<file path="src/rtl/thermo_fan_ctrl_if.sv">
// Signal bundle between the configuration/board side and the thermal fan controller.
// The master drives the thermostat and config bits; the slave (the controller) returns fan status.
interface thermo_fan_ctrl_if #(
    parameter int CNT_W = 16
);
    logic             THERMO;
    logic             AUTO_EN;
    logic             FORCE_REQ;
    logic             FAN_ON;
    logic             THERMO_DB;
    logic [1:0]       STATE;
    logic [CNT_W-1:0] OVERHEAT_CNT;

    modport master (
        output THERMO,
        output AUTO_EN,
        output FORCE_REQ,
        input  FAN_ON,
        input  THERMO_DB,
        input  STATE,
        input  OVERHEAT_CNT
    );

    modport slave (
        input  THERMO,
        input  AUTO_EN,
        input  FORCE_REQ,
        output FAN_ON,
        output THERMO_DB,
        output STATE,
        output OVERHEAT_CNT
    );
endinterface

</file>
<file path="src/rtl/thermo_fan_ctrl.sv">
// Thermal fan controller: synchronises and debounces THERMO, runs the OFF/HOT/HOLD/FORCED
// state machine with a minimum fan hold time, and counts overheat entries for readback.
module thermo_fan_ctrl #(
    parameter int SYS_CLK_FREQ    = 20480000,
    parameter int TICK_CYCLES     = SYS_CLK_FREQ / 1000,
    parameter int DEBOUNCE_CYCLES = 2048,
    parameter int MIN_ON_MS       = 5000,
    parameter int CNT_W           = 16
) (
    input  logic             CLK,
    input  logic             RESET_N,
    thermo_fan_ctrl_if.slave bus
);

    localparam logic [1:0] ST_OFF    = 2'd0;
    localparam logic [1:0] ST_HOT    = 2'd1;
    localparam logic [1:0] ST_HOLD   = 2'd2;
    localparam logic [1:0] ST_FORCED = 2'd3;

    localparam int TICK_W = (TICK_CYCLES > 1) ? $clog2(TICK_CYCLES) : 1;
    localparam int DB_W   = (DEBOUNCE_CYCLES > 1) ? $clog2(DEBOUNCE_CYCLES) : 1;
    localparam int HOLD_W = (MIN_ON_MS > 0) ? $clog2(MIN_ON_MS + 1) : 1;

    localparam logic [TICK_W-1:0] TICK_LAST = TICK_W'(TICK_CYCLES - 1);
    localparam logic [TICK_W-1:0] TICK_ONE  = TICK_W'(1);
    localparam logic [DB_W-1:0]   DB_LAST   = DB_W'(DEBOUNCE_CYCLES - 1);
    localparam logic [DB_W-1:0]   DB_ONE    = DB_W'(1);
    localparam logic [HOLD_W-1:0] HOLD_LOAD = HOLD_W'(MIN_ON_MS);
    localparam logic [HOLD_W-1:0] HOLD_ONE  = HOLD_W'(1);
    localparam logic [HOLD_W-1:0] HOLD_ZERO = HOLD_W'(0);
    localparam logic [CNT_W-1:0]  CNT_ONE   = CNT_W'(1);

    // All-ones is sticky so readback never wraps back to a small value.
    function automatic logic [CNT_W-1:0] sat_inc(input logic [CNT_W-1:0] value);
        if (&value) begin
            return value;
        end else begin
            return value + CNT_ONE;
        end
    endfunction

    logic              sync1_r;
    logic              sync2_r;
    logic              thermo_s;
    logic [DB_W-1:0]   db_cnt_r;
    logic [DB_W-1:0]   db_cnt_s;
    logic              thermo_db_r;
    logic              thermo_db_s;
    logic [TICK_W-1:0] pre_r;
    logic [TICK_W-1:0] pre_s;
    logic              tick_s;
    logic              hot_s;
    logic [1:0]        state_r;
    logic [1:0]        state_s;
    logic [HOLD_W-1:0] hold_r;
    logic [HOLD_W-1:0] hold_s;
    logic [CNT_W-1:0]  cnt_r;
    logic [CNT_W-1:0]  cnt_s;
    logic              fan_r;
    logic              fan_s;

    assign thermo_s = sync2_r;
    assign hot_s    = bus.AUTO_EN & thermo_db_r;

    // Two-flop synchroniser for the asynchronous thermostat input.
    always_ff @(posedge CLK or negedge RESET_N) begin
        if (!RESET_N) begin
            sync1_r <= 1'b0;
            sync2_r <= 1'b0;
        end else begin
            sync1_r <= bus.THERMO;
            sync2_r <= sync1_r;
        end
    end

    // Debounce: accept a new level only after it has differed for DEBOUNCE_CYCLES cycles in a row.
    always_comb begin
        db_cnt_s    = db_cnt_r;
        thermo_db_s = thermo_db_r;
        if (thermo_s == thermo_db_r) begin
            db_cnt_s = '0;
        end else if (db_cnt_r == DB_LAST) begin
            db_cnt_s    = '0;
            thermo_db_s = ~thermo_db_r;
        end else begin
            db_cnt_s = db_cnt_r + DB_ONE;
        end
    end

    // Debounce state registers.
    always_ff @(posedge CLK or negedge RESET_N) begin
        if (!RESET_N) begin
            db_cnt_r    <= '0;
            thermo_db_r <= 1'b0;
        end else begin
            db_cnt_r    <= db_cnt_s;
            thermo_db_r <= thermo_db_s;
        end
    end

    // Free-running 1 ms prescaler; the state machine never restarts it.
    always_comb begin
        tick_s = (pre_r == TICK_LAST);
        if (tick_s) begin
            pre_s = '0;
        end else begin
            pre_s = pre_r + TICK_ONE;
        end
    end

    // Prescaler register.
    always_ff @(posedge CLK or negedge RESET_N) begin
        if (!RESET_N) begin
            pre_r <= '0;
        end else begin
            pre_r <= pre_s;
        end
    end

    // Fan state machine; FORCE_REQ outranks everything and a reload masks a coincident tick.
    always_comb begin
        state_s = state_r;
        hold_s  = hold_r;
        cnt_s   = cnt_r;
        case (state_r)
            ST_OFF: begin
                if (bus.FORCE_REQ) begin
                    state_s = ST_FORCED;
                end else if (hot_s) begin
                    state_s = ST_HOT;
                    cnt_s   = sat_inc(cnt_r);
                end else begin
                    state_s = ST_OFF;
                end
            end
            ST_HOT: begin
                if (bus.FORCE_REQ) begin
                    state_s = ST_FORCED;
                end else if (!hot_s) begin
                    state_s = ST_HOLD;
                    hold_s  = HOLD_LOAD;
                end else begin
                    state_s = ST_HOT;
                end
            end
            ST_HOLD: begin
                if (bus.FORCE_REQ) begin
                    state_s = ST_FORCED;
                end else if (hot_s) begin
                    state_s = ST_HOT;
                end else if ((hold_r == HOLD_ZERO) || (tick_s && (hold_r == HOLD_ONE))) begin
                    state_s = ST_OFF;
                end else if (tick_s) begin
                    hold_s = hold_r - HOLD_ONE;
                end else begin
                    hold_s = hold_r;
                end
            end
            ST_FORCED: begin
                if (!bus.FORCE_REQ) begin
                    state_s = ST_HOLD;
                    hold_s  = HOLD_LOAD;
                end else begin
                    state_s = ST_FORCED;
                end
            end
            default: begin
                state_s = ST_OFF;
            end
        endcase
        fan_s = (state_s != ST_OFF);
    end

    // State, hold timer, event counter and fan drive all update on the same edge.
    always_ff @(posedge CLK or negedge RESET_N) begin
        if (!RESET_N) begin
            state_r <= ST_OFF;
            hold_r  <= '0;
            cnt_r   <= '0;
            fan_r   <= 1'b0;
        end else begin
            state_r <= state_s;
            hold_r  <= hold_s;
            cnt_r   <= cnt_s;
            fan_r   <= fan_s;
        end
    end

    assign bus.FAN_ON       = fan_r;
    assign bus.THERMO_DB    = thermo_db_r;
    assign bus.STATE        = state_r;
    assign bus.OVERHEAT_CNT = cnt_r;

endmodule

</file>
<file path="src/flat_wrapper.sv">
// flat-port wrapper written by rule: the top's interface ports become plain ports
module thermo_fan_ctrl_flat 
#(
    parameter int SYS_CLK_FREQ    = 20480000,
    parameter int TICK_CYCLES     = SYS_CLK_FREQ / 1000,
    parameter int DEBOUNCE_CYCLES = 2048,
    parameter int MIN_ON_MS       = 5000,
    parameter int CNT_W           = 16
)
  (CLK, RESET_N, bus_THERMO, bus_AUTO_EN, bus_FORCE_REQ, bus_FAN_ON, bus_THERMO_DB, bus_STATE, bus_OVERHEAT_CNT);
  thermo_fan_ctrl_if #(.CNT_W(CNT_W)) bus_i ();
  input  logic CLK;
  input  logic RESET_N;
  input wire logic [$bits(bus_i.THERMO)-1:0] bus_THERMO;
  input wire logic [$bits(bus_i.AUTO_EN)-1:0] bus_AUTO_EN;
  input wire logic [$bits(bus_i.FORCE_REQ)-1:0] bus_FORCE_REQ;
  output wire logic [$bits(bus_i.FAN_ON)-1:0] bus_FAN_ON;
  output wire logic [$bits(bus_i.THERMO_DB)-1:0] bus_THERMO_DB;
  output wire logic [$bits(bus_i.STATE)-1:0] bus_STATE;
  output wire logic [$bits(bus_i.OVERHEAT_CNT)-1:0] bus_OVERHEAT_CNT;
  assign bus_i.THERMO = bus_THERMO;
  assign bus_i.AUTO_EN = bus_AUTO_EN;
  assign bus_i.FORCE_REQ = bus_FORCE_REQ;
  assign bus_FAN_ON = bus_i.FAN_ON;
  assign bus_THERMO_DB = bus_i.THERMO_DB;
  assign bus_STATE = bus_i.STATE;
  assign bus_OVERHEAT_CNT = bus_i.OVERHEAT_CNT;
  thermo_fan_ctrl #(.SYS_CLK_FREQ(SYS_CLK_FREQ), .TICK_CYCLES(TICK_CYCLES), .DEBOUNCE_CYCLES(DEBOUNCE_CYCLES), .MIN_ON_MS(MIN_ON_MS), .CNT_W(CNT_W)) u_core (.CLK(CLK), .RESET_N(RESET_N), .bus(bus_i));
endmodule
</file>
<file path="config.mk">
export PLATFORM = asap7
export DESIGN_NAME = thermo_fan_ctrl_flat
export DESIGN_NICKNAME = d
export VERILOG_FILES = /design/src/rtl/thermo_fan_ctrl_if.sv /design/src/rtl/thermo_fan_ctrl.sv /design/src/flat_wrapper.sv
export SDC_FILE = /design/constraint.sdc
export NUM_CORES = 1
export LEC_CHECK = 0
export ABC_AREA = 1
export BUFFER_PORTS_ARGS = -buffer_cell BUFx3_ASAP7_75t_R
export CAP_MARGIN = 10
export CORE_AREA = 1 1 11.3 11.5
export CORNER = TC
export CTS_CLUSTER_DIAMETER = 50
export CTS_CLUSTER_SIZE = 10
export DETAILED_ROUTE_END_ITERATION = 16
export DIE_AREA = 0 0 12.3 12.5
export GPL_TIMING_DRIVEN = 0
export HOLD_SLACK_MARGIN = 12.0
export PLACE_DENSITY = 0.8
export SETUP_SLACK_MARGIN = 5.0
export SYNTH_ARGS = -nofsm -noshare
export SYNTH_HDL_FRONTEND = slang
export SYNTH_SLANG_ARGS = --single-unit
</file>
<file path="constraint.sdc">
# times in ps, capacitances in fF
create_clock -name CLK -period 280 [get_ports CLK]
set_input_delay 28 -clock CLK [delete_from_list [all_inputs] [get_ports CLK]]
set_output_delay 28 -clock CLK [all_outputs]
set_load 5 [all_outputs]
</file>
<file path="asap7_excerpts/config.mk">
# Excerpt of asap7/config.mk
# A value set with ?= is a default, which the design's own settings replace.
export DONT_USE_CELLS          = *x1p*_ASAP7* *xp*_ASAP7*
export DONT_USE_CELLS          += SDF* ICG*
export MIN_ROUTING_LAYER       ?= M2
export MIN_CLK_ROUTING_LAYER   ?= M4
export MAX_ROUTING_LAYER       ?= M7
</file>
<file path="asap7_excerpts/tech.lef">
# Excerpt of asap7/lef/asap7_tech_1x_201209.lef
LAYER M2
  TYPE ROUTING ;
  DIRECTION HORIZONTAL ;
  WIDTH 0.018 ;
  PITCH 0.045 0.036 ;
END M2
LAYER M3
  TYPE ROUTING ;
  DIRECTION VERTICAL ;
  PITCH 0.036 ;
  WIDTH 0.018 ;
END M3
LAYER M4
  TYPE ROUTING ;
  DIRECTION HORIZONTAL ;
  PITCH 0.048 ;
  WIDTH 0.024 ;
END M4
LAYER M5
  TYPE ROUTING ;
  DIRECTION VERTICAL ;
  PITCH 0.048 ;
  WIDTH 0.024 ;
END M5
LAYER M6
  TYPE ROUTING ;
  DIRECTION HORIZONTAL ;
  PITCH 0.064 ;
  WIDTH 0.032 ;
END M6
LAYER M7
  TYPE ROUTING ;
  DIRECTION VERTICAL ;
  PITCH 0.064 ;
  WIDTH 0.032 ;
  TYPE ROUTING ;
  DIRECTION VERTICAL ;
END M7
# Excerpt of asap7/lef/asap7sc7p5t_28_R_1x_220121a.lef
SITE asap7sc7p5t
  CLASS CORE ;
  SIZE 0.054 BY 0.270 ;
END asap7sc7p5t
</file>
<file path="asap7_excerpts/setRC.tcl">
# Excerpt of asap7/setRC.tcl
# kohm/um and fF/um, for estimates until the routed wires are extracted.
set_layer_rc -layer M2 -resistance 4.62311E-02 -capacitance 1.84542E-01
set_layer_rc -layer M3 -resistance 3.63251E-02 -capacitance 1.53955E-01
set_layer_rc -layer M4 -resistance 2.03083E-02 -capacitance 1.89434E-01
set_layer_rc -layer M5 -resistance 1.93005E-02 -capacitance 1.71593E-01
set_layer_rc -layer M6 -resistance 1.18619E-02 -capacitance 1.76146E-01
set_layer_rc -layer M7 -resistance 1.25311E-02 -capacitance 1.47030E-01
set_wire_rc -signal -resistance 3.23151E-02 -capacitance 1.73323E-01
set_wire_rc -clock -resistance 5.13971E-02 -capacitance 1.44549E-01
</file>
<file path="asap7_excerpts/cells.lib">
/* Parts of the Liberty data used for synthesis and timing (excerpt, values as in the source).
   Cells: for some kinds of gate, the type with the most total area after synthesis (run 1). It also
   covers part of the worst setup path after synthesis (run 1). Some of that path's arcs have their
   delay table, in full. Further tables are examples, with their first few index points only. Units
   and nominal conditions, the same in each file, are given once. Everything else is left out. */
/* asap7/lib/NLDM/asap7sc7p5t_AO_RVT_TT_nldm_211120.lib.gz */
library (asap7sc7p5t_AO_RVT_TT_nldm_211120) {
  delay_model : table_lookup;
  capacitive_load_unit (1,ff);
  leakage_power_unit : "1pW";
  time_unit : "1ps";
  voltage_unit : "1V";
  nom_temperature : 25;
  nom_voltage : 0.7;
  operating_conditions (PVT_0P7V_25C) {
    process : 1;
    temperature : 25;
    voltage : 0.7;
  }
  lu_table_template (delay_template_7x7_x1) {
    variable_1 : input_net_transition;
    variable_2 : total_output_net_capacitance;
  }
  cell (AOI21x1_ASAP7_75t_R) {
    area : 0.11664;
    pin (Y) {
      direction : output;
      function : "(!A1 * !B) + (!A2 * !B)";
      max_capacitance : 23.04;
      timing () {
        related_pin : "A2";
        timing_sense : negative_unate;
        timing_type : combinational;
        cell_rise (delay_template_7x7_x1) {
          index_1 ("5, 10, 20, 40, 80, 160, 320");
          index_2 ("0.36, 0.72, 1.44, 2.88, 5.76, 11.52, 23.04");
          values ( \
            "8.81627, 10.2534, 13.0825, 18.6841, 29.846, 52.1161, 96.6249", \
            "10.205, 11.6247, 14.4887, 20.0967, 31.2791, 53.5571, 98.0454", \
            "12.4691, 14.1163, 17.1697, 22.8172, 33.9947, 56.2696, 100.784", \
            "15.6743, 17.6764, 21.3561, 27.8388, 39.3208, 61.6117, 106.311", \
            "20.0445, 22.7222, 27.3163, 35.4464, 48.9634, 72.4076, 117.14", \
            "26.1347, 29.6034, 35.6474, 46.218, 63.007, 91.2883, 138.723", \
            "35.3782, 39.8761, 47.9934, 61.3944, 83.2175, 118.549, 175.997" \
          );
        }
      }
    }
    pin (A1) {
      direction : input;
      capacitance : 1.11252;
    }
    pin (A2) {
      direction : input;
      capacitance : 0.963289;
    }
    pin (B) {
      direction : input;
      capacitance : 1.13437;
    }
  }
}
/* asap7/lib/NLDM/asap7sc7p5t_SEQ_RVT_TT_nldm_220123.lib */
library (asap7sc7p5t_SEQ_RVT_TT_nldm_220123) {
  lu_table_template (delay_template_7x7) {
    variable_1 : input_net_transition;
    variable_2 : total_output_net_capacitance;
  }
  power_lut_template (passive_power_template_7x1) {
    variable_1 : input_transition_time;
  }
  cell (DFFASRHQNx1_ASAP7_75t_R) {
    area : 0.37908;
    leakage_power () {
      value : 288.555;
    }
    pin (QN) {
      direction : output;
      function : "IQN";
      max_capacitance : 46.08;
      timing () {
        related_pin : "CLK";
        timing_sense : non_unate;
        timing_type : rising_edge;
        cell_fall (delay_template_7x7) {
          index_1 ("5, 10, 20, 40, 80, 160, 320");
          index_2 ("0.72, 1.44, 2.88, 5.76, 11.52, 23.04, 46.08");
          values ( \
            "52.3163, 58.133, 67.2161, 80.6453, 102.26, 141.037, 216.121", \
            "54.0278, 59.8579, 68.9454, 82.3745, 103.994, 142.767, 217.848", \
            "57.3852, 63.2169, 72.3062, 85.7377, 107.359, 146.133, 221.215", \
            "63.0432, 68.8819, 77.9739, 91.4094, 113.046, 151.79, 226.828", \
            "71.2421, 77.1001, 86.1947, 99.6339, 121.274, 160.028, 235.072", \
            "82.509, 88.3227, 97.4044, 110.844, 132.466, 171.227, 246.26", \
            "97.6352, 103.419, 112.47, 125.896, 147.549, 186.348, 261.403" \
          );
        }
      }
    }
    pin (CLK) {
      direction : input;
      capacitance : 0.462899;
      internal_power () {
        when : "(!D * !RESETN * !SETN * !QN)";
        rise_power (passive_power_template_7x1) {
          index_1 ("5, 10, 20");
          values ( \
            "0.267014, 0.264108, 0.259228" \
          );
        }
      }
    }
    pin (D) {
      direction : input;
      capacitance : 0.561679;
    }
    pin (RESETN) {
      direction : input;
      capacitance : 0.73979;
    }
    pin (SETN) {
      direction : input;
      capacitance : 1.07945;
    }
    ff (IQN,IQNN) {
      clear : "!SETN";
      clocked_on : "CLK";
      next_state : "!D";
      preset : "!RESETN";
    }
  }
}
/* asap7/lib/NLDM/asap7sc7p5t_SIMPLE_RVT_TT_nldm_211120.lib.gz */
library (asap7sc7p5t_SIMPLE_RVT_TT_nldm_211120) {
  lu_table_template (delay_template_7x7_x1) {
    variable_1 : input_net_transition;
    variable_2 : total_output_net_capacitance;
  }
  power_lut_template (power_template_7x7_x1) {
    variable_1 : input_transition_time;
    variable_2 : total_output_net_capacitance;
  }
  cell (NAND2x2_ASAP7_75t_R) {
    area : 0.1458;
    leakage_power () {
      value : 182.471;
    }
    pin (Y) {
      direction : output;
      function : "(!A) + (!B)";
      max_capacitance : 92.16;
      internal_power () {
        related_pin : "B";
        rise_power (power_template_7x7_x1) {
          index_1 ("5, 10");
          index_2 ("1.44, 2.88, 5.76");
          values ( \
            "0.393335, 0.408426, 0.424287", \
            "0.377682, 0.391672, 0.403589" \
          );
        }
      }
    }
    pin (A) {
      direction : input;
      capacitance : 1.92205;
    }
    pin (B) {
      direction : input;
      capacitance : 2.03952;
    }
  }
  cell (NAND3x1_ASAP7_75t_R) {
    area : 0.16038;
    pin (Y) {
      direction : output;
      function : "(!A) + (!B) + (!C)";
      max_capacitance : 46.08;
      timing () {
        related_pin : "A";
        timing_sense : negative_unate;
        timing_type : combinational;
        cell_fall (delay_template_7x7_x1) {
          index_1 ("5, 10, 20, 40, 80, 160, 320");
          index_2 ("0.72, 1.44, 2.88, 5.76, 11.52, 23.04, 46.08");
          values ( \
            "7.00636, 9.10444, 13.1814, 21.2321, 37.3035, 69.4216, 133.634", \
            "8.51117, 10.5822, 14.6369, 22.7354, 38.8542, 70.974, 135.207", \
            "10.548, 13.2876, 17.7969, 25.8329, 41.9126, 73.9065, 138.127", \
            "13.0771, 16.8545, 22.8364, 32.2364, 48.2353, 80.3468, 144.316", \
            "15.7842, 20.8201, 29.0211, 41.6064, 60.9784, 93.1158, 156.771", \
            "18.0576, 25.0637, 36.195, 53.3133, 79.241, 117.729, 181.637", \
            "19.0048, 28.351, 43.2832, 66.4655, 101.282, 153.941, 232.671" \
          );
        }
      }
    }
    pin (A) {
      direction : input;
      capacitance : 1.29358;
    }
    pin (B) {
      direction : input;
      capacitance : 1.26033;
    }
    pin (C) {
      direction : input;
      capacitance : 1.208;
    }
  }
  cell (XOR2x2_ASAP7_75t_R) {
    area : 0.16038;
    leakage_power () {
      value : 239.295;
    }
    pin (Y) {
      direction : output;
      function : "(A * !B) + (!A * B)";
      max_capacitance : 92.16;
    }
    pin (A) {
      direction : input;
      capacitance : 0.920837;
    }
    pin (B) {
      direction : input;
      capacitance : 0.972031;
    }
  }
}
</file>
After elaboration in Yosys (flattened, before gate mapping)

Index checks and enable logic that the tools add are counted.

Add/subtract/negate cells: 4
Equal/unequal tests: 14
Multiplexer cells: 20
Reduce and logical (&&, ||, !) cells: 10
Bitwise logic cells: 5

Operators by type and width:

| cell                    | number |
|---|---|
| $mux W13                | 7 |
| $pmux W13 S3            | 1 |
| $mux W11                | 2 |
| $add A16 B1 Y16 const B | 1 |
| $reduce_and A16 Y1      | 1 |
| $add A15 B1 Y15 const B | 1 |
| $eq A15 B15 Y1 const B  | 1 |
| $mux W15                | 1 |
| $eq A13 B1 Y1 const B   | 1 |
| $logic_not A13 Y1       | 1 |
| $sub A13 B1 Y13 const B | 1 |
| $mux W2                 | 6 |
| $ne A2 B2 Y1 const B    | 6 |
| $add A11 B1 Y11 const B | 1 |
| $eq A11 B11 Y1 const B  | 1 |
| $pmux W2 S4             | 1 |
| $reduce_and A8 Y1       | 1 |
| $eq A2 B2 Y1 const B    | 2 |
| $not A1 Y1              | 4 |
| $reduce_and A4 Y1       | 1 |
| $reduce_bool A3 Y1      | 1 |
| $eq A2 B1 Y1 const B    | 1 |
| $logic_not A2 Y1        | 1 |
| $mux W1                 | 2 |
| other kinds (7)         | 7 |

Register bits: 61
Output and inout port bits: 20

Depth between registers and ports, before layout

Gate-level depths: netlist (run 1).

Depth in word-level cells: 8
Depth in mapped cells: 10

Worst setup path before layout (run 1)

No wires, ideal clock.

Path kind: register to register
Start: register u_core.hold_r[0]
End: register u_core.hold_r[10]
Clock period less this slack: 308.0 ps
Data arrival time: 286.9 ps
Cell stages (with the launch flop): 10
Path slack: -28.0 ps
Path buffers: 1
Library setup time: 21.1 ps
Data required time: 258.9 ps
Cells stage by stage: DFFASRHQNx1 -> NAND2x2 -> NOR2x2 -> AND2x2 -> AOI21x1 -> NAND3x1 -> AOI21x1 -> BUFx6f -> NAND2x1 -> NAND2x2

Word-level cells in the longest chain between the ends: 6
Elaborated cells on any way between the ends: 12
Those cells by class: add/sub: 1; eq/ne: 2; mux: 5; reduce/logical: 4

RTL lines:

| item                   | line                   | text |
|---|---|---|
| start, declared        | thermo_fan_ctrl.sv:55  | `logic [HOLD_W-1:0] hold_r;` |
| start signal, assigned | thermo_fan_ctrl.sv:183 | `hold_r <= hold_s;` |
| $sub A13 B1 Y13        | thermo_fan_ctrl.sv:154 | `hold_s = hold_r - HOLD_ONE;` |
| $mux W13               | thermo_fan_ctrl.sv:153 | `end else if (tick_s) begin` |
| $mux W13               | thermo_fan_ctrl.sv:151 | `end else if ((hold_r == HOLD_ZERO) \|\| (tick_s && (hold_r == HOLD_ONE))) begin` |
| $mux W13               | thermo_fan_ctrl.sv:149 | `end else if (hot_s) begin` |
| $mux W13               | thermo_fan_ctrl.sv:147 | `if (bus.FORCE_REQ) begin` |
| $pmux W13 S3           | thermo_fan_ctrl.sv:125 | `case (state_r)` |

Several ways; a longest one is shown, not always the timed one. The select of a mux whose other input is x is not followed.
A chain may end at the register's enable or synchronous reset.

Final worst setup path (run 1)

Start: register u_core.db_cnt_r[0]
End: register u_core.db_cnt_r[9]

Word-level cells in the longest chain between the ends: 3
Elaborated cells on any way between the ends: 4
Those cells by class: add/sub: 1; eq/ne: 1; mux: 2

RTL lines:

| item                                                     | line                                         | text |
|---|---|---|
| start, declared                                          | thermo_fan_ctrl.sv:45                        | `logic [DB_W-1:0] db_cnt_r;` |
| start signal, assigned                                   | thermo_fan_ctrl.sv:96                        | `db_cnt_r <= db_cnt_s;` |
| $add A11 B1 Y11 / $eq A11 B11 Y1 (equally long branches) | thermo_fan_ctrl.sv:86, thermo_fan_ctrl.sv:82 |  |
| $mux W11 *                                               | thermo_fan_ctrl.sv:82                        | `end else if (db_cnt_r == DB_LAST) begin` |
| $mux W11 *                                               | thermo_fan_ctrl.sv:80                        | `if (thermo_s == thermo_db_r) begin` |
| via u_core.db_cnt_s[9]                                   | thermo_fan_ctrl.sv:46                        | `logic [DB_W-1:0] db_cnt_s;` |

Mark *: on every way through the listed nets, which the timed path passes. The rest lies on a longest branch.

The excerpt's cells in the synthesized netlist (run 1)

Cells by type:

| cell             | number | area (um2) |
|---|---|---|
| DFFASRHQNx1      | 61     | 23.124 |
| NAND2x2          | 35     | 5.103 |
| XOR2x2           | 19     | 3.047 |
| NAND3x1          | 9      | 1.443 |
| AOI21x1          | 10     | 1.166 |
| other types (26) | 249    | 22.351 |
| all cells        | 383    | 56.235 |

Slew, load and delay along the worst setup path after synthesis (run 1)

No wires, ideal clock.

Path kind: register to register
Launch clock arrival: 0.0 ps

Arcs:

| cell        | pins      | transitions  | input transition (ps) | load capacitance (fF) | arc delay (ps) |
|---|---|---|---|---|---|
| DFFASRHQNx1 | CLK -> QN | rise -> fall | 0.0                   | 5.44                  | 77.4 |
| NAND2x2     | B -> Y    | fall -> rise | 54.4                  | 5.10                  | 32.1 |
| NOR2x2      | A -> Y    | rise -> fall | 36.6                  | 4.39                  | 24.0 |
| AND2x2      | A -> Y    | fall -> fall | 25.9                  | 3.51                  | 31.7 |
| AOI21x1     | A2 -> Y   | fall -> rise | 17.1                  | 1.29                  | 15.8 |
| NAND3x1     | A -> Y    | rise -> fall | 21.3                  | 0.96                  | 11.7 |
| AOI21x1     | A2 -> Y   | fall -> rise | 14.7                  | 4.17                  | 26.4 |
| BUFx6f      | A -> Y    | rise -> rise | 45.6                  | 18.28                 | 37.1 |
| NAND2x1     | B -> Y    | rise -> fall | 31.7                  | 1.85                  | 16.9 |
| NAND2x2     | A -> Y    | fall -> rise | 20.1                  | 0.56                  | 13.8 |

Data arrival time: 286.9 ps
Data required time: 258.9 ps
Path slack: -28.0 ps

==> summary.txt, run 1 <==
Clock tree
  – Clock Sinks: 61
  – Num CTS Buffers: 9
  – TritonCTS clock tree: built
  – Clock root cell: BUFx2
  – Clk slew on worst S/H paths: 35 ps
  – H-tree depth: 3
  – Worst-skew pair later-pin latency: 64 ps
  – Max clock buf depth: 2

Finish
  – Share of cells above drive strength 1: 42.1%
  – Util after Layout: 69.4%
  – Final nets: 568
  – Fill count: 469
  – Area of the multi-input gates: 30.2 sq um
  – Non-filler cells, final: 644
  – Area added between synthesis and finish: 29.9%
  – ANT cells: 0
  – Register area: 23.1 sq um

Route
  – Via-to-Cell Ratio: 5.92
  – Residual DRC: 0
  – DR iter-0 viols: 53
  – Final ANT Viol Nets: 0
  – Via count: 3,811
  – Drt first pass iters: 3
  – Routed WL: 965 microns
  – Drt wl/cell: 1.50 microns

Synthesis
  – Syn avg cell area: 0.147 sq um
  – Synth area leader: DFFASRHQNx1
  – Cell with the most instances after synthesis: DFFASRHQNx1
  – Synthesized netlist cell count: 383
  – Sequential area share after synthesis: 41.1%
  – Post-synth top area share: 41.1%
  – Synth cell count leaders: 61 x DFFASRHQNx1, 54 x NAND2x1, 49 x INVx1
  – Async SR Flop Fraction: 100%
  – Distinct cells, synth: 31
  – Yosys warns: 1
  – Post-synth design cell area: 56.2 sq um
  – Top post-synthesis cells by area: DFFASRHQNx1 41%, NAND2x2 9.1%, NAND2x1 8.4%
  – Number of synthesized register bits: 61
  – Post-synth top flop: DFFASRHQNx1

Critical path
  – Crit path max-delay family: simple AND/OR/NAND/NOR gates
  – Cells on worst reg2reg path: 7
  – Reg2reg end: u_core.db_cnt_r[9]$_DFF_PN0_
  – CP dominant cell by count: NOR2x1
  – CP Capture Point: u_core.db_cnt_r[9]$_DFF_PN0_
  – Worst Path Arrival: 323 ps
  – Crit path launch type: register
  – Crit path largest cell delay: 68 ps
  – Worst reg2reg startpoint: u_core.db_cnt_r[0]$_DFF_PN0_
  – Crit-path slowest cell: DFFASRHQNx1
  – Worst Setup SP: u_core.db_cnt_r[0]$_DFF_PN0_
  – Worst path bufs/invs: 0
  – Worst setup EP type: register
  – Worst Path Required: 326 ps
  – Crit path cell chain: NOR2x1, NAND3x1, NOR2x1, NAND2x1, NOR2x1, NAND3x1, AND3x1
  – CP Max Fanout: 3
  – Setup CP Type: register to register
  – R2r setup slk: 3 ps
  – Worst path depth: 7

Timing
  – RSZ-0062 raised after global routing: yes
  – Minimum clock period: 277 ps
  – Slew HR: 44.7%
  – Max frequency: 3610 MHz
  – Slew Viols, Final: 0
  – Setup violators final: 0
  – Final setup skew: 6.21 ps
  – Worst-Margin Slew: 177 ps
  – Period utilization: 98.8%
  – Endpoints failing hold: 0
  – Post-Route Hold Slack: 24.4 ps

Pwr
  – Leak: 0.0654 uW
  – PwrDens: 7280 nW/um^2
  – Maximum VDD drop: 3.07 mV

Min path
  – Min-delay worst type: input pin to register

GRT
  – First-pass GRT wire length: 1.57 mm
  – Largest net degree at the start of global routing: 41
  – Vias in the first global route: 3,526
  – GR Overflow Total: 0
  – Overall global routing resource usage: 7.88%

Placed design
  – Detailed Place HPWL: 590 microns
  – Gpl congestion: 0.543
  – Placed cell count: 543
  – Port bufs: 24

Floorplan
  – Starting Density: 53.4%
  – Row count: 38
  – Die area: 154 sq um
  – Die X: 12.3 microns
  – DIE HEIGHT: 12.5 microns
  – Floorplan core area: 105 sq um
  – # IOs: 25

Run status
  – Outcome: completed

Job
  – Max Cap Viol: 0
-- state kept, by name (all words and copies together) (netlist names) --
signal,cells
u_core.bus.OVERHEAT_CNT,16
u_core.pre_r,15
u_core.hold_r,13
u_core.db_cnt_r,11
u_core.bus.STATE,2
u_core.bus.FAN_ON,1
u_core.bus.THERMO_DB,1
u_core.sync1_r,1
u_core.sync2_r,1
-- timing repair --
action,in CTS,in global routing
setup buffers,43,26
hold endpoints to repair,66,0
resized for setup,11,16
pin swaps,18,38
hold buffers,13,0
gates cloned,2,1
setup endpoints to repair,30,32
-- cell families after synthesis --
| family | Yosys count | synth area share [%] |
|---|---|---|
| flops | 61 | 41.1 |
| simple gates | 182 | 35.6 |
| other cells | 1 | 0.0778 |
| xor+xnor | 22 | 6.27 |
| buf+inv | 65 | 6.74 |
| compound gates | 52 | 10.2 |
-- placed cells by master (no fill, tap or decap), types with 19 or more instances in the layout --
cell,instances
XOR2x2,19
INVx1,49
NAND2x1,46
NAND2x2,43
BUFx2,24
TIEHIx1,61
BUFx3,89
DFFASRHQNx1,61
OAI21x1,25
NOR2x1,30
-- area by class of cell --
type | instances | area share, %
Clock inverter | 5 | 0.559
Multi-Input combinational cell | 256 | 41.3
Timing Repair Buffer | 109 | 13.3
Tie cell | 61 | 3.65
Sequential cell | 61 | 31.6
Tap cell | 76 | 3.03
Inverter | 59 | 4.03
Buffer | 6 | 1.18
Clock buffer | 11 | 1.28
-- metrics by stage --
step / total power (uW) / area [sq um] / setup slack [ps] / TNS [ps]
global placement: 343 / 63.4 / -37.0 / -633
CTS: 527 / 70.0 / 4.34 / 0
floorplan: 329 / 59.1 / -17.9 / -261
finish: 532 / 73.1 / 3.32 / 0
global route: 553 / 73.1 / -3.73 / -36.5
detailed placement: 344 / 63.4 / -38.8 / -673
-- power breakdown --
group          total, uW  internal [uW]  switching [uW]
registers            201            189            11.9
logic                171           69.3             102
clock network        160           58.7             101
-- worst min-delay path, cell delays in order --
cell and delay [ps]:
BUFx2 15, BUFx3 17, BUFx2 18, INVx1 17, NAND2x1 12
-- routing by layer --
metal / share of wire [%] / vias to the layer above / wire [microns] / track usage (%)
M7: 0 / - / 0 / 0
M6: 0 / 0 / 0 / 0
M2: 37 / 2140 / 355 / 17.5
M5: 2.4 / 0 / 23 / 2.42
M4: 7.7 / 23 / 74 / 2.33
M3: 53 / 170 / 512 / 16.2
M1: - / 1478 / - / -
-- how the worst min path moves through the flow --
stage	start	end	slack [ps]	cells after the start
final	bus_FORCE_REQ	u_core.bus.STATE[1]$_DFF_PN0_	24	5
after global routing	bus_THERMO	u_core.sync1_r$_DFF_PN0_	19	5
after CTS	bus_FORCE_REQ	u_core.bus.OVERHEAT_CNT[15]$_DFFE_PN0P_	17	5
after global placement	bus_THERMO	u_core.sync1_r$_DFF_PN0_	32	1
after detailed placement	bus_THERMO	u_core.sync1_r$_DFF_PN0_	32	1
after floorplan	RESET_N	u_core.bus.FAN_ON$_DFF_PN0_	7	0
(Power assumes the default switching activity.)
==> run 2, diff against run 1 <==
SETUP_SLACK_MARGIN = default   (was 5.0)
==> run 2 against run 1 <==
Against the previous run: via count fell by 1.6%; final cell count fell by 1.1%; largest cell class unchanged; clock-buffer cell count did not move; non-clock buffer count fell by 7; die area did not move; utilization fell by 1.1 points.
==> summary.txt, run 2 (synthesized netlist as in run 1, its figures left out) <==
Clock tree
  – Clock root cell: BUFx2 (unchanged)
  – Clock Sinks: 61 (unchanged)
  – H-tree depth: 3 (unchanged)
  – TritonCTS clock tree: built (unchanged)
  – Max clock buf depth: 2 (unchanged)
  – Worst-skew pair later-pin latency: 64 ps (about the same)
  – Clk slew on worst S/H paths: 33 ps (was 35 ps)
  – Num CTS Buffers: 9 (unchanged)

Timing
  – Final TNS setup: 0 ps (unchanged)
  – Max frequency: 3590 MHz (was 3610 MHz)
  – Smallest setup slack after layout: 1.59 ps (was 3.32 ps)
  – Final setup skew: 6.31 ps (was 6.21 ps)
  – RSZ-0062 raised after global routing: yes (unchanged)
  – Endpoints failing hold: 0 (unchanged)
  – Worst-Margin Slew: 176 ps (was 177 ps)
  – Slew HR: 44.9% (was 44.7%)
  – Minimum clock period: 278 ps (was 277 ps)
  – Setup violators final: 0 (unchanged)
  – Slew Viols, Final: 0 (unchanged)
  – Period utilization: 99.4% (was 98.8%)

Floorplan
  – DIE HEIGHT: 12.5 microns (unchanged)
  – Row count: 38 (unchanged)
  – # IOs: 25 (unchanged)
  – Die X: 12.3 microns (unchanged)
  – Floorplan core area: 105 sq um (unchanged)
  – Die area: 154 sq um (unchanged)
  – Starting Density: 53.4% (unchanged)

Critical path
  – CP dominant cell by count: NAND2x2 (was NOR2x1)
  – Worst Setup SP: u_core.hold_r[3]$_DFFE_PN0P_ (was u_core.db_cnt_r[0]$_DFF_PN0_)
  – CP Max Fanout: 5 (was 3)
  – Cells on worst reg2reg path: 10 (was 7)
  – Setup CP Type: register to register (unchanged)
  – Crit path largest cell delay: 74 ps (was 68 ps)
  – Worst Path Arrival: 325 ps (was 323 ps)
  – Worst Path Required: 327 ps (was 326 ps)
  – Crit-path slowest cell: DFFASRHQNx1 (unchanged)
  – Crit path cell chain: NAND2x2, BUFx3, INVx1, NAND3x1, NOR2x1, NOR3x1, OAI21x1, BUFx6f, NAND2x1, NAND2x2 (was NOR2x1, NAND3x1, NOR2x1, NAND2x1, NOR2x1, NAND3x1, AND3x1)
  – Worst reg2reg startpoint: u_core.hold_r[3]$_DFFE_PN0P_ (was u_core.db_cnt_r[0]$_DFF_PN0_)
  – Worst setup EP type: register (unchanged)
  – Crit path launch type: register (unchanged)

Route
  – Routed WL: 947 microns (was 965 microns)
  – DR iter-0 viols: 49 (was 53)
  – Via count: 3,750 (was 3,811)
  – Wire length on M4: 68 microns (was 74 microns)
  – Via-to-Cell Ratio: 5.89 (was 5.92)
  – Drt wl/cell: 1.49 microns (was 1.50 microns)
  – DRT M2 WL: 354 microns (was 355 microns)
  – Final ANT Viol Nets: 0 (unchanged)
  – Drt first pass iters: 4 (was 3)
  – Residual DRC: 0 (unchanged)
  – Routed M3 length: 502 microns (was 512 microns)

Run status
  – Outcome: completed (unchanged)

Finish
  – Most frequent cells in the layout: 83 x BUFx3, 61 x DFFASRHQNx1, 61 x TIEHIx1 (was 89 x BUFx3, 61 x DFFASRHQNx1, 61 x TIEHIx1)
  – Register area: 23.1 sq um (unchanged)
  – Finished Cell Area: 71.9 sq um (was 73.1 sq um)
  – Commonest non-fill, non-tap cell in the layout: BUFx3 (unchanged)
  – Fill count: 495 (was 469)
  – Final nets: 561 (was 568)
  – Area added between synthesis and finish: 27.9% (was 29.9%)
  – Util after Layout: 68.3% (was 69.4%)
  – Max FFs per register: 16 (unchanged)
  – Area of the multi-input gates: 29.7 sq um (was 30.2 sq um)
  – ANT cells: 0 (unchanged)
  – Share of cells above drive strength 1: 40.3% (was 42.1%)

Pwr
  – Design Power: 529 uW (was 532 uW)
  – Maximum VDD drop: 3.22 mV (was 3.07 mV)
  – Leak: 0.0632 uW (was 0.0654 uW)
  – PwrDens: 7350 nW/um^2 (was 7280 nW/um^2)

Placed design
  – Area after DPL: 63.4 sq um (unchanged)
  – Port bufs: 24 (unchanged)
  – Gpl congestion: 0.543 (unchanged)
  – Pre-CTS WS: -38.8 ps (unchanged)
  – Detailed Place HPWL: 590 microns (unchanged)

Min path
  – Hold depth: 5 (unchanged)
  – Min-delay src: bus_FORCE_REQ (unchanged)
  – Min-delay worst type: input pin to register (unchanged)

GRT
  – Vias in the first global route: 3,471 (was 3,526)
  – Largest net degree at the start of global routing: 41 (unchanged)
  – First-pass GRT wire length: 1.54 mm (was 1.57 mm)
  – Overall global routing resource usage: 7.73% (was 7.88%)
  – GR Overflow Total: 0 (unchanged)

Job
  – Max Cap Viol: 0 (unchanged)
==> run 2: critical path, delay by kind of cell (launching register included) <==
| family | cells | cell delay [ps] |
|---|---|---|
| flip-flops | 1 | 74 |
| AND/OR/NAND/NOR | 6 | 97 |
| buffers and inverters | 3 | 62 |
| AO/OA/AOI/OAI | 1 | 25 |
==> run 2: per-layer routing <==
metal	share of wire, %	up-vias	global-route usage [%]
M5	2.2	0	2.42
M4	7.2	23	2.33
M6	0	0	0
M7	0	-	0
M3	53	164	15.9
M2	37	2099	17.1
M1	-	1464	-
==> run 2: repair_timing <==
| action | CTS | global route |
|---|---|---|
| hold endpoints to repair | 66 | 0 |
| setup buffers | 33 | 29 |
| cloned | 2 | 1 |
| pin swaps | 11 | 30 |
| gates resized for setup | 11 | 4 |
| hold buffers | 13 | 0 |
| setup endpoints to repair | 28 | 27 |
==> run 2: metrics by stage <==
stage	std cells	hold slack, ps
2_1_floorplan	443	6.84
3_3_place_gp	543	32.1
3_5_place_dp	543	32.3
4_1_cts	607	17.3
5_1_grt	637	19.2
6_report	637	23.5
==> run 2: worst paths after layout <==
check | to | slack, ps
max | u_core.hold_r[10]$_DFFE_PN0P_ | 2
min | u_core.bus.STATE[1]$_DFF_PN0_ | 23
max reg2reg | u_core.hold_r[10]$_DFFE_PN0P_ | 2
min reg2reg | u_core.sync2_r$_DFF_PN0_ | 45
max in group asynchronous | u_core.pre_r[12]$_DFF_PN0_ | 183
min in group asynchronous | u_core.bus.OVERHEAT_CNT[6]$_DFFE_PN0P_ | 36
==> run 2: layout make-up <==
cell class,count,area share (%)
plain buffers,6,1.20
clock buffers,11,1.30
clock inverters,5,0.568
inverters,59,4.05
multi-input cells,256,41.4
flip-flops and latches,61,32.2
well taps,76,3.08
tie cells,61,3.71
repair buffers,102,12.6
==> run 2: report_power, final <==
part           internal, uW  leakage (uW)  switching, uW
clock network          58.7       0.00145            101
logic                  67.3        0.0519            100
registers               189       0.00991           11.9
total                   315        0.0632            213
==> run 3, diff against run 2 <==
CORE_AREA = 1 1 11.8 12   (was 1 1 11.3 11.5)
DIE_AREA = 0 0 12.8 13   (was 0 0 12.3 12.5)
PLACE_DENSITY = 0.75   (was 0.8)
==> run 3 against run 2 <==
Against the previous run: hold slack got worse by 7.2 ps; combinational power rose by 4%; worst setup slack better by 1.4 ps; clock power increased by 32%; utilization fell by 6.1 points; critical path depth decreased by 3; final cell count is 0.31% lower; largest cell class unchanged.
==> summary.txt, run 3 (synthesized netlist as in run 1, its figures left out) <==
Pwr
  – PwrDens: 8150 nW/um^2 (was 7350 nW/um^2)
  – Clk pwr share: 35.8% (was 30.3%)
  – Reg power frac: 34.5% (was 38.0%)
  – Sw power: 209 uW (was 213 uW)
  – Pint: 380 uW (was 315 uW)
  – Maximum VDD drop: 4.06 mV (was 3.22 mV)
  – Net Sw Frac: 35.5% (was 40.4%)
  – Logic pwr share: 29.7% (was 31.7%)
  – Leak: 0.0632 uW (about the same)

Critical path
  – Crit path launch type: register (unchanged)
  – Worst Setup SP: u_core.bus.STATE[0]$_DFF_PN0_ (was u_core.hold_r[3]$_DFFE_PN0P_)
  – Setup CP Type: register to register (unchanged)
  – Worst Path Arrival: 320 ps (was 325 ps)
  – Worst setup EP type: register (unchanged)
  – R2r setup slk: 3 ps (was 2 ps)
  – CP dominant cell by count: NAND2x2 (unchanged)
  – Cells on worst reg2reg path: 7 (was 10)
  – Worst reg2reg startpoint: u_core.bus.STATE[0]$_DFF_PN0_ (was u_core.hold_r[3]$_DFFE_PN0P_)
  – Reg2reg end: u_core.hold_r[11]$_DFFE_PN0P_ (was u_core.hold_r[10]$_DFFE_PN0P_)
  – Worst Path Required: 323 ps (was 327 ps)
  – Crit path cell chain: INVx2, NOR2x1, INVx3, OAI21x1, BUFx6f, NAND2x2, NAND2x2 (was NAND2x2, BUFx3, INVx1, NAND3x1, NOR2x1, NOR3x1, OAI21x1, BUFx6f, NAND2x1, NAND2x2)
  – CP Max Fanout: 9 (was 5)
  – Crit-path slowest cell: DFFASRHQNx1 (unchanged)
  – CP Capture Point: u_core.hold_r[11]$_DFFE_PN0P_ (was u_core.hold_r[10]$_DFFE_PN0P_)
  – Crit path largest cell delay: 65 ps (was 74 ps)

Timing
  – Worst-Margin Slew: 194 ps (was 176 ps)
  – Endpoints failing hold: 0 (unchanged)
  – Max frequency: 3610 MHz (was 3590 MHz)
  – RSZ-0062 raised after global routing: yes (unchanged)
  – Minimum clock period: 277 ps (was 278 ps)
  – Period utilization: 98.9% (was 99.4%)
  – Final setup skew: 4.77 ps (was 6.31 ps)
  – Setup violators final: 0 (unchanged)
  – Slew Viols, Final: 0 (unchanged)
  – Slew HR: 39.3% (was 44.9%)

GRT
  – Largest net degree at the start of global routing: 62 (was 41)
  – GR Overflow Total: 0 (unchanged)
  – Overall global routing resource usage: 6.98% (was 7.73%)
  – Vias in the first global route: 3,438 (was 3,471)
  – First-pass GRT wire length: 1.51 mm (was 1.54 mm)

Finish
  – Area of the multi-input gates: 29.9 sq um (was 29.7 sq um)
  – Most frequent cells in the layout: 82 x BUFx3, 61 x DFFASRHQNx1, 61 x TIEHIx1 (was 83 x BUFx3, 61 x DFFASRHQNx1, 61 x TIEHIx1)
  – ANT cells: 0 (unchanged)
  – Share of cells above drive strength 1: 40.0% (was 40.3%)
  – Final nets: 555 (was 561)
  – Util after Layout: 62.2% (was 68.3%)
  – Register area: 23.1 sq um (unchanged)
  – Max FFs per register: 16 (unchanged)
  – Area added between synthesis and finish: 28.4% (was 27.9%)
  – Commonest non-fill, non-tap cell in the layout: BUFx3 (unchanged)
  – Fill count: 590 (was 495)
  – Non-filler cells, final: 635 (was 637)

Clock tree
  – TritonCTS clock tree: built (unchanged)
  – Num CTS Buffers: 9 (unchanged)
  – Worst-skew pair later-pin latency: 62 ps (was 64 ps)
  – H-tree depth: 3 (unchanged)
  – Clock Sinks: 61 (unchanged)
  – Max clock buf depth: 2 (unchanged)
  – Clk slew on worst S/H paths: 21 ps (was 33 ps)
  – Clock root cell: BUFx4 (was BUFx2)

Job
  – Max Cap Viol: 0 (unchanged)

Route
  – Wire length on M4: 63 microns (was 68 microns)
  – Final ANT Viol Nets: 0 (unchanged)
  – DRT M2 WL: 346 microns (was 354 microns)
  – DR iter-0 viols: 63 (was 49)
  – Routed M3 length: 470 microns (was 502 microns)
  – Drt first pass iters: 4 (unchanged)
  – Residual DRC: 0 (unchanged)
  – Routed WL: 903 microns (was 947 microns)
  – Uppermost layer routed: M5 (unchanged)
  – Via count: 3,647 (was 3,750)
  – Via-to-Cell Ratio: 5.74 (was 5.89)
  – Drt wl/cell: 1.42 microns (was 1.49 microns)

Floorplan
  – Die area: 166 sq um (was 154 sq um)
  – Die X: 12.8 microns (was 12.3 microns)
  – DIE HEIGHT: 13 microns (was 12.5 microns)
  – Starting Density: 48.5% (was 53.4%)
  – Row count: 40 (was 38)
  – # IOs: 25 (unchanged)
  – Floorplan core area: 116 sq um (was 105 sq um)

Min path
  – Min-delay worst type: input pin to register (unchanged)

Placed design
  – Detailed Place HPWL: 590 microns (about the same)
  – Gpl congestion: 0.541 (was 0.543)
  – Port bufs: 24 (unchanged)
  – Placed cell count: 547 (was 543)

Run status
  – Outcome: completed (unchanged)
-- run 3: what timing repair did --
action | 4_1_cts | 5_1_grt
endpoints found under the hold margin | 66 | 12
setup endpoints to repair | 25 | 30
pin swaps | 15 | 37
setup buffers | 39 | 22
resized for setup | 10 | 6
hold buffers | 6 | 2
gates cloned | 2 | 1
-- run 3: layer usage --
layer	track usage, %	vias up
M4	2.35	26
M1	-	1452
M6	0	0
M2	15.4	2038
M5	2.33	0
M7	0	-
M3	14.1	131
-- run 3: critical path: cells and delay by family (launching register included) --
family / cells / cell delay, ps
buffers and inverters: 3 / 86
DFF: 1 / 65
and+or+nand+nor: 3 / 65
AOI/OAI and AO/OA: 1 / 38
-- run 3: how the worst min path moves through the flow --
stage                                          to        start  cells past startpoint
finish              u_core.bus.STATE[0]$_DFF_PN0_  bus_AUTO_EN                      4
global route        u_core.bus.STATE[0]$_DFF_PN0_  bus_AUTO_EN                      4
CTS                      u_core.sync1_r$_DFF_PN0_   bus_THERMO                      4
detailed placement       u_core.sync1_r$_DFF_PN0_   bus_THERMO                      1
global placement         u_core.sync1_r$_DFF_PN0_   bus_THERMO                      1
floorplan             u_core.bus.FAN_ON$_DFF_PN0_      RESET_N                      0
-- run 3: cell type report --
type	instances	share of cell area, %
Tie cell	61	3.69
Inverter	59	4.04
Buffer	6	1.19
Multi-Input combinational cell	256	41.3
Clock buffer	14	2.42
Tap cell	80	3.23
Timing Repair Buffer	96	11.9
Clock inverter	2	0.202
Sequential cell	61	32.0
-- run 3: power groups by stage --
stage / Clock [uW] / Combinational (uW) / Sequential (uW)
final: 211 / 175 / 203
after detailed placement: 0 / 133 / 212
after floorplan: 0 / 118 / 210
after CTS: 216 / 165 / 202
after global routing: 223 / 184 / 204
after global placement: 0 / 131 / 212
-- run 3: metrics by stage --
step	setup TNS [ps]	total power [uW]	cell area [sq um]	worst slack, ps	hold slack (ps)
after CTS	0	583	69.8	0.234	13.0
after floorplan	-261	329	59.1	-17.9	6.84
final	0	589	72.2	3.00	16.3
after detailed placement	-682	345	63.5	-39.9	32.1
after global routing	-64.0	611	72.2	-6.72	14.6
after global placement	-617	343	63.5	-38.2	32.1
